File: src/rtl/kernel_sysid_timeout_cnt.sv
// kernel_sysid_timeout_cnt: saturating per-access cycle counter.
// Ports: clock/reset_n (async active-low); clear zeroes the count; enable
// advances it (holding at all-ones); expired is high once count >= LIMIT.
module kernel_sysid_timeout_cnt #(
    parameter int CNT_W = 16,
    parameter int LIMIT = 255
) (
    input  logic clock,
    input  logic reset_n,
    input  logic clear,
    input  logic enable,
    output logic expired
);

    localparam logic [CNT_W-1:0] LIM = LIMIT[CNT_W-1:0];

    logic [CNT_W-1:0] cnt;

    always_ff @(posedge clock or negedge reset_n) begin
        if (!reset_n)
            cnt <= '0;
        else if (clear)
            cnt <= '0;
        else if (enable && cnt != '1)
            cnt <= cnt + 1'b1;
    end

    assign expired = cnt >= LIM;

endmodule

File: config.mk
export PLATFORM = asap7
export DESIGN_NAME = kernel_sysid_timeout_cnt
export DESIGN_NICKNAME = d
export VERILOG_FILES = /design/src/rtl/kernel_sysid_timeout_cnt.sv
export SDC_FILE = /design/constraint.sdc
export NUM_CORES = 1
export LEC_CHECK = 0
export BUFFER_PORTS_ARGS = -buffer_cell BUFx4_ASAP7_75t_R
export CORE_MARGIN = 1
export CORE_UTILIZATION = 50
export CORNER = BC
export CTS_BUF_LIST = BUFx4_ASAP7_75t_R
export CTS_CLUSTER_DIAMETER = 8
export DETAILED_ROUTE_END_ITERATION = 8
export MAX_ROUTING_LAYER = M5
export PLACE_DENSITY = 0.68
export REMOVE_ABC_BUFFERS = 1
export SYNTH_ARGS = -nofsm -noshare
export SYNTH_HDL_FRONTEND = slang
export SYNTH_SLANG_ARGS = --single-unit
File: constraint.sdc
# times in ps, capacitances in fF
create_clock -name clock -period 183 [get_ports clock]
set_input_delay 9.15 -clock clock [delete_from_list [all_inputs] [get_ports clock]]
set_output_delay 9.15 -clock clock [all_outputs]
set_load 1 [all_outputs]
==> impl_metrics.yaml, run 1 <==
cts:
  path_clk_slew_ps: 14
  cts-buffers-inserted: 3
  cts_max_level: 1
  cts_tree: "built"
  clk_latency_ps: 37
  cts_buffer_depth: 2
  root_buffer: "BUFx4"
  cts_sinks: 16
power_and_ir_drop:
  peakVddDrop_mv: 5.12
  p_leak_nw: 11.5
  powerDensity_mw_per_mm2: 9790
final_layout:
  drive_above_1_share_pct: 45.9
  layout_commonest_cell: "BUFx3"
  reg.largest.list: "cnt x16"
  regMostFlops: "cnt"
  area_growth_pct: 40.5
  largest_reg_flops: 16
  fin_nets: 141
  final_cell_count_no_fill: 171
  diodes: 0
  final_cell_mix: "BUFx3, DFFASRHQNx1, TIEHIx1"
sta:
  post-route-period-util_pct: 105
  fmax_mhz: 5190
  drv_slew: 0
  setup_viol: 5
  finalSetupTns_ps: -24.0
  tightest_slew_ps: 75.4
  slew_headroom_pct: 76.4
  fin_crit_ps: 193
  finalHoldViolations: 0
  finalClockSkew_ps: 1.55
  setup_ws_ps: -9.82
  rsz0062_at_grt: "yes"
synth:
  synth.avg_cell_area_um2: 0.151
  ys_types: 28
  ys_async_sr_fraction_pct: 100
  ys_ff_latch: 16
  ys_warn_count: 1
  synthFlopType: "DFFASRHQNx1"
  ys_seq_area_share_pct: 47.2
  netlist_area_um2: 12.9
  synthCells: 85
global_routing:
  gr-total-overflow: 0
  grt_pass1_vias: 930
  grt_pass1_wl_um: 395
  grt_max_degree: 17
  grt_usage_pct: 8.19
placed_design:
  dp_hpwl_um: 166
  io_buffers: 4
  place_congestion: 0.546
  dp_cells: 155
floorplan:
  die_area_um2: 50.0
  top_level_ports: 5
  std_cell_rows: 18
  fp.dieW_um: 7.07
  dieHeight_um: 7.07
  coreArea_um2: 24.4
  initial_core_util_pct: 52.7
setup_path:
  end_kind: "flip-flop"
  crit_type: "flip-flop to flip-flop"
  regToRegStartpoint: "cnt[6]"
  reg2reg_to: "cnt[13]"
  crit_chain: "OR4x1, OR3x2, OR4x2, XOR2x2, AND2x4"
  rr_worst_depth: 5
  critPathTopFamily: "simple AND/OR/NAND/NOR gates"
  cpMaxStageDelayCell: "DFFASRHQNx1"
  startpoint: "cnt[6]"
  worst-path-buf-inv: 0
  slowest_delay_ps: 44
  arrival_ps: 217
  worstPathMaxFanout: 5
  worst_setup_path_start_kind: "flip-flop"
  crit_required_ps: 207
  ff2ff_setup_slack_ps: -10
drt:
  num_vias: 1004
  routedWlPerCell_um: 1.39
  routed_via_density: 5.87
  postRouteAntennaNets: 0
  drt_pre_antenna_iters: 2
  drt_wl_total_um: 238
  first_iter_violations: 4
  drc: 0
flow_run:
  cap_viol_max_count: 0
worst_hold_path:
  min_path_type: "input pin to asynchronous set/reset pin"
status:
  violations: "negative setup slack"
  status: "finished, violations left"
timing repair:
action,in CTS,in global routing
resized for setup,1,4
setup buffers,7,1
hold buffers,5,0
endpoints found under the hold margin,20,0
pin swaps,8,8
endpoints found under the setup margin,7,9
kinds of logic after synthesis:
kind of cell,after synthesis,synth area share (%)
AOI/OAI and AO/OA,14,11.9
xor gates and xnor gates,4,4.99
buffers and inverters,9,3.29
DFF,16,47.2
other,1,0.340
and+or+nand+nor,41,32.3
metal layers:
layer	global-route usage [%]	share of wire, %	up-vias	routed length, um
M1	-	-	381	-
M2	13.5	36	550	86
M3	13.3	53	63	125
M4	1.50	8.8	10	21
M5	2.22	2.5	0	6
M6	-	0	0	0
M7	-	0	-	0
synth_stat cells (2+ instances only):
library cell	count	share of area [%]
OA211x2	3	2.7
OA21x2	3	2.4
AND3x1	6	4.1
DFFASRHQNx1	16	47
NOR2x1	5	3.4
OR4x1	4	3.2
AO21x1	2	1.4
OR4x2	4	3.6
XOR2x2	2	2.5
AND2x2	4	2.7
INVx1	8	2.7
XNOR2x2	2	2.5
AOI21x1	2	1.8
NAND2x1	4	2.7
OR3x1	4	2.7
OAI21x1	4	3.6
metrics by stage:
stage / cell area (um^2) / worst slack, ps / total power, W / util, % / hold slack, ps
4_1_cts: 17.7 / -7.10 / 0.000178 / 72.5 / 4.87
3_3_place_gp: 16.4 / -12.2 / 0.0000960 / 67.0 / 18.8
2_1_floorplan: 13.4 / -15.6 / 0.0000892 / - / -7.75
6_report: 18.1 / -9.82 / 0.000177 / 74.0 / 3.88
3_5_place_dp: 16.4 / -14.0 / 0.0000961 / 67.0 / 18.7
5_1_grt: 18.1 / -12.8 / 0.000183 / 74.0 / 4.09
worst max path at each step:
| stage | cells after the start | to | slack, ps |
|---|---|---|---|
| floorplan | 5 | cnt[13] | -16 |
| global placement | 5 | cnt[13] | -12 |
| detailed placement | 5 | cnt[13] | -14 |
| CTS | 5 | cnt[13] | -7 |
| global route | 5 | cnt[13] | -13 |
| finish | 5 | cnt[13] | -10 |
tightest hold or removal path, delay by kind of cell:
family / cells / cell delay, ps
buffers and inverters: 3 / 54
where the power goes:
group | leakage (nW) | total, W | internal, W | switching, W
combinational | 9.64 | 0.0000229 | 0.00000980 | 0.0000131
clock | 0.228 | 0.0000781 | 0.0000394 | 0.0000387
sequential | 1.60 | 0.0000759 | 0.0000751 | 0.000000822
total | 11.5 | 0.000177 | 0.000124 | 0.0000526
cell type report:
cell class | count | area [um^2]
multi-input cells | 59 | 6.62
clock buffers | 3 | 0.306
tie cells | 16 | 0.700
fillers | 122 | 6.34
repair buffers | 33 | 2.97
flip-flops and latches | 16 | 6.07
well taps | 36 | 1.05
inverters | 8 | 0.350
No activity file was read; power rests on OpenSTA's default activity.
==> run 2, diff against run 1 <==
- GPL_TIMING_DRIVEN: unset -> 0
- PLACE_DENSITY: 0.68 -> 0.65
- clock period: 183 -> 192 ps (I/O delays scaled with it)
==> run 2 against run 1 <==
Total power shrank 4.4%. Sequential share of layout area grew 2.5 points. Worst setup slack gained 5.2 ps. The flow still finishes with violations (negative setup slack). Cell area shrank 7.0%. Combinational power shrank 13%.
==> impl_metrics.yaml, run 2 (synthesis results as in run 1) <==
cts:
  cts_resized: 0
  clk_latency_ps: 37
  root_buffer: "BUFx4"
  path_clk_slew_ps: 14
  cts_buffer_depth: 2
  cts_sinks: 16
  cts-buffers-inserted: 3
  cts_max_level: 1
  cts_tree: "built"
final_layout:
  reg.largest.list: "cnt x16"
  drive_above_1_share_pct: 40.0
  fin_nets: 131
  fin_util_pct: 68.8
  diodes: 0
  final_cell_count_no_fill: 161
  largest_reg_flops: 16
  stdcell_area_um2: 16.8
  area_growth_pct: 30.6
  regMostFlops: "cnt"
  final_cell_mix: "DFFASRHQNx1, TIEHIx1, BUFx3"
  nFillCells: 143
floorplan:
  dieHeight_um: 7.07
  initial_core_util_pct: 52.7
  die_area_um2: 50.0
  coreArea_um2: 24.4
  fp.dieW_um: 7.07
  std_cell_rows: 18
  top_level_ports: 5
setup_path:
  cpMaxStageDelayCell: "DFFASRHQNx1"
  crit_type: "flip-flop to flip-flop"
  worstPathMaxFanout: 5
  crit_required_ps: 216
  arrival_ps: 221
  critPathTopFamily: "simple AND/OR/NAND/NOR gates"
  worst_setup_path_start_kind: "flip-flop"
  end_kind: "flip-flop"
  worst-path-buf-inv: 0
  crit_chain: "OR4x1, OR3x2, OR4x2, XOR2x2, AND2x4"
  slowest_delay_ps: 50
global_routing:
  grt_usage_pct: 7.62
  grt_pass1_wl_um: 369
  gr-total-overflow: 0
  grt_pass1_vias: 902
  grt_max_degree: 17
sta:
  slew_headroom_pct: 76.9
  setup_ws_ps: -4.66
  tightest_slew_ps: 73.8
  post-route-period-util_pct: 102
  fin_crit_ps: 197
  setup_viol: 1
  fmax_mhz: 5080
  rsz0062_at_grt: "yes"
  finalHoldViolations: 0
  finalSetupTns_ps: -4.66
  drv_slew: 0
  finalClockSkew_ps: 1.34
power_and_ir_drop:
  powerDensity_mw_per_mm2: 10100
  p_leak_nw: 9.49
  peakVddDrop_mv: 4.42
  finalPower_w: 0.000169
placed_design:
  place_congestion: 0.500
  io_buffers: 4
  placed_area_um2: 14.9
  dp_hpwl_um: 148
  dp_cells: 139
drt:
  drc: 0
  drt_pre_antenna_iters: 2
  first_iter_violations: 32
  num_vias: 945
  routed_via_density: 5.87
  routedWlPerCell_um: 1.40
  drt_wl_total_um: 225
  postRouteAntennaNets: 0
worst_hold_path:
  min_path_type: "input pin to asynchronous set/reset pin"
flow_run:
  cap_viol_max_count: 0
status:
  status: "finished, violations left"
  violations: "negative setup slack"
-- run 2: power by group --
group | total [W] | leakage (nW) | internal [W] | switching [W]
logic | 0.0000199 | 7.66 | 0.00000839 | 0.0000115
clock network | 0.0000762 | 0.228 | 0.0000376 | 0.0000386
registers | 0.0000729 | 1.60 | 0.0000715 | 0.00000139
-- run 2: metrics by stage --
stage                     hold WS [ps]  setup WS [ps]
after CTS                         5.30          -6.27
after global placement            19.2          -12.2
after global routing              4.69          -7.45
after floorplan                  -7.30          -6.65
after detailed placement          19.2          -12.3
final                             3.79          -4.66
-- run 2: routing by layer --
metal	global-route usage (%)	routed length, um
M7	-	0
M6	-	0
M5	2.47	7
M4	1.50	12
M3	11.7	114
M2	12.9	90
-- run 2: what timing repair did --
item                       CTS  global route
hold buffers                 5             0
setup buffers                9             5
setup endpoints to repair    7             5
pin swaps                    4             3
hold endpoints to repair    20             0
-- run 2: worst paths after layout --
check	startpoint	endpoint	slack (ps)	depth (start not counted)
setup / recovery	cnt[1]	cnt[13]	-5	5
hold / removal	reset_n	cnt[10]	4	3
setup reg to reg	cnt[1]	cnt[13]	-5	5
hold reg to reg	cnt[15]	cnt[15]	46	1
max in group asynchronous	reset_n	cnt[9]	177	3
min in group clock	clear	cnt[3]	7	4
-- run 2: layout make-up --
cell class	count	area [um^2]	area share [%]
Clock buffer	3	0.306	1.82
Inverter	8	0.350	2.08
Multi-Input combinational cell	59	6.33	37.7
Sequential cell	16	6.07	36.1
Tap cell	36	1.05	6.25
Tie cell	16	0.700	4.17
Timing Repair Buffer	23	2.00	11.9
-- run 2: worst register-to-register path, stage by stage (launching register included) --
cell,delay [ps]
DFFASRHQNx1,50
OR4x1,31
OR3x2,30
OR4x2,34
XOR2x2,25
AND2x4,13
==> run 3, diff against run 2 <==
- CELL_PAD_IN_SITES_DETAIL_PLACEMENT: unset -> 1
- CELL_PAD_IN_SITES_GLOBAL_PLACEMENT: unset -> 2
- CORE_UTILIZATION: 50 -> 43
- PLACE_DENSITY: 0.65 -> 0.77
==> run 3 against run 2 <==
The run still ends with negative setup slack unresolved. Register-to-register slack improved by 2 ps. Worst setup slack gained 2.2 ps. Sequential power shrank 0.5%. Clock skew is 0.34 ps higher. Maximum frequency up 1.1%. Combinational power is essentially flat. Die area up 12%. Clock-buffer cell count unchanged.
==> impl_metrics.yaml, run 3 (synthesis results as in run 1) <==
cts:
  cts_resized: 0
  path_clk_slew_ps: 15
  cts_buffer_depth: 2
  cts_tree: "built"
  clk_latency_ps: 38
  cts_max_level: 1
  root_buffer: "BUFx4"
  cts-buffers-inserted: 3
  cts_sinks: 16
global_routing:
  grt_pass1_vias: 886
  grt_max_degree: 17
  gr-total-overflow: 0
  grt_pass1_wl_um: 391
  grt_usage_pct: 6.92
placed_design:
  place_congestion: 0.511
  placed_area_um2: 15.0
  io_buffers: 4
  dp_hpwl_um: 157
drt:
  postRouteAntennaNets: 0
  drt_pre_antenna_iters: 2
  num_vias: 873
  routed_via_density: 5.29
  routedWlPerCell_um: 1.33
  drc: 0
  first_iter_violations: 19
  drt_wl_total_um: 219
floorplan:
  dieHeight_um: 7.47
  coreArea_um2: 27.7
  initial_core_util_pct: 46.4
  top_level_ports: 5
  fp.dieW_um: 7.47
  die_area_um2: 55.8
  std_cell_rows: 19
power_and_ir_drop:
  peakVddDrop_mv: 5.42
  powerDensity_mw_per_mm2: 10200
  p_leak_nw: 9.68
  finalPower_w: 0.000173
flow_run:
  cap_viol_max_count: 0
worst_hold_path:
  min_path_type: "input pin to asynchronous set/reset pin"
sta:
  tightest_slew_ps: 71.3
  finalClockSkew_ps: 1.68
  fmax_mhz: 5140
  finalHoldViolations: 0
  setup_ws_ps: -2.47
  post-route-period-util_pct: 101
  fin_crit_ps: 194
  slew_headroom_pct: 77.7
  finalSetupTns_ps: -2.47
  rsz0062_at_grt: "yes"
  drv_slew: 0
  setup_viol: 1
setup_path:
  regToRegStartpoint: "cnt[0]"
  end_kind: "flip-flop"
  endpoint: "cnt[13]"
  rr_worst_depth: 5
  ff2ff_setup_slack_ps: -2
  crit_required_ps: 217
  crit_type: "flip-flop to flip-flop"
  worst_setup_path_start_kind: "flip-flop"
  reg2reg_to: "cnt[13]"
  startpoint: "cnt[0]"
  arrival_ps: 219
  worstPathMaxFanout: 5
final_layout:
  reg.largest.list: "cnt x16"
  fin_util_pct: 61.4
  largest_reg_flops: 16
  drive_above_1_share_pct: 40.9
  multiInputGateArea_um2: 6.33
  register_area_um2: 6.07
  fin_nets: 132
  diodes: 0
  stdcell_area_um2: 17.0
  nFillCells: 206
  regMostFlops: "cnt"
  final_cell_mix: "DFFASRHQNx1, TIEHIx1, BUFx3"
  area_growth_pct: 32.2
status:
  violations: "negative setup slack"
  status: "finished, violations left"
## run 3: final cells by class
class,count,share of cell area [%]
multi-input cells,59,37.2
inverters,8,2.06
clock buffers,3,1.80
repair buffers,24,12.3
flip-flops and latches,16,35.7
well taps,38,6.52
clock inverters,1,0.343
tie cells,16,4.12
## run 3: worst min-delay path by stage
stage | start | endpoint | slack, ps
3_3_place_gp | reset_n | cnt[13] | 19
2_1_floorplan | reset_n | cnt[0] | -7
4_1_cts | reset_n | cnt[12] | 4
6_report | reset_n | cnt[12] | 3
3_5_place_dp | reset_n | cnt[12] | 19
5_1_grt | reset_n | cnt[12] | 4
## run 3: stage by stage
step	instances	setup slack (ps)	hold WS [ps]
4_1_cts	161	-2.65	4.24
3_5_place_dp	141	-16.1	18.6
6_report	165	-2.47	3.18
5_1_grt	165	-5.18	3.78
3_3_place_gp	141	-15.3	19.2
2_1_floorplan	99	-6.65	-7.30
## run 3: worst max-delay path: stages (launching register included)
cell         delay [ps]
DFFASRHQNx1          47
OR4x1                31
OR3x2                31
OR4x2                34
XOR2x2               26
AND2x4               13
## run 3: timing repair
| item | 4_1_cts | 5_1_grt |
|---|---|---|
| pin swaps | 5 | 1 |
| hold buffers | 5 | 0 |
| setup buffers | 11 | 4 |
| endpoints found under the setup margin | 10 | 2 |
| hold endpoints to repair | 20 | 0 |
## run 3: report_power, final
part           internal (W)  switching [W]  total [W]
sequential        0.0000715     0.00000103  0.0000725
clock             0.0000392      0.0000410  0.0000801
combinational    0.00000838      0.0000118  0.0000201
total              0.000119      0.0000538   0.000173
## run 3: metal layers
layer / track usage [%] / vias up / routed length, um
M6: - / 0 / 0
M7: - / - / 0
M2: 11.8 / 484 / 93
M1: - / 364 / -
M5: 1.63 / 0 / 2
M4: 1.30 / 4 / 8
M3: 11.1 / 21 / 115
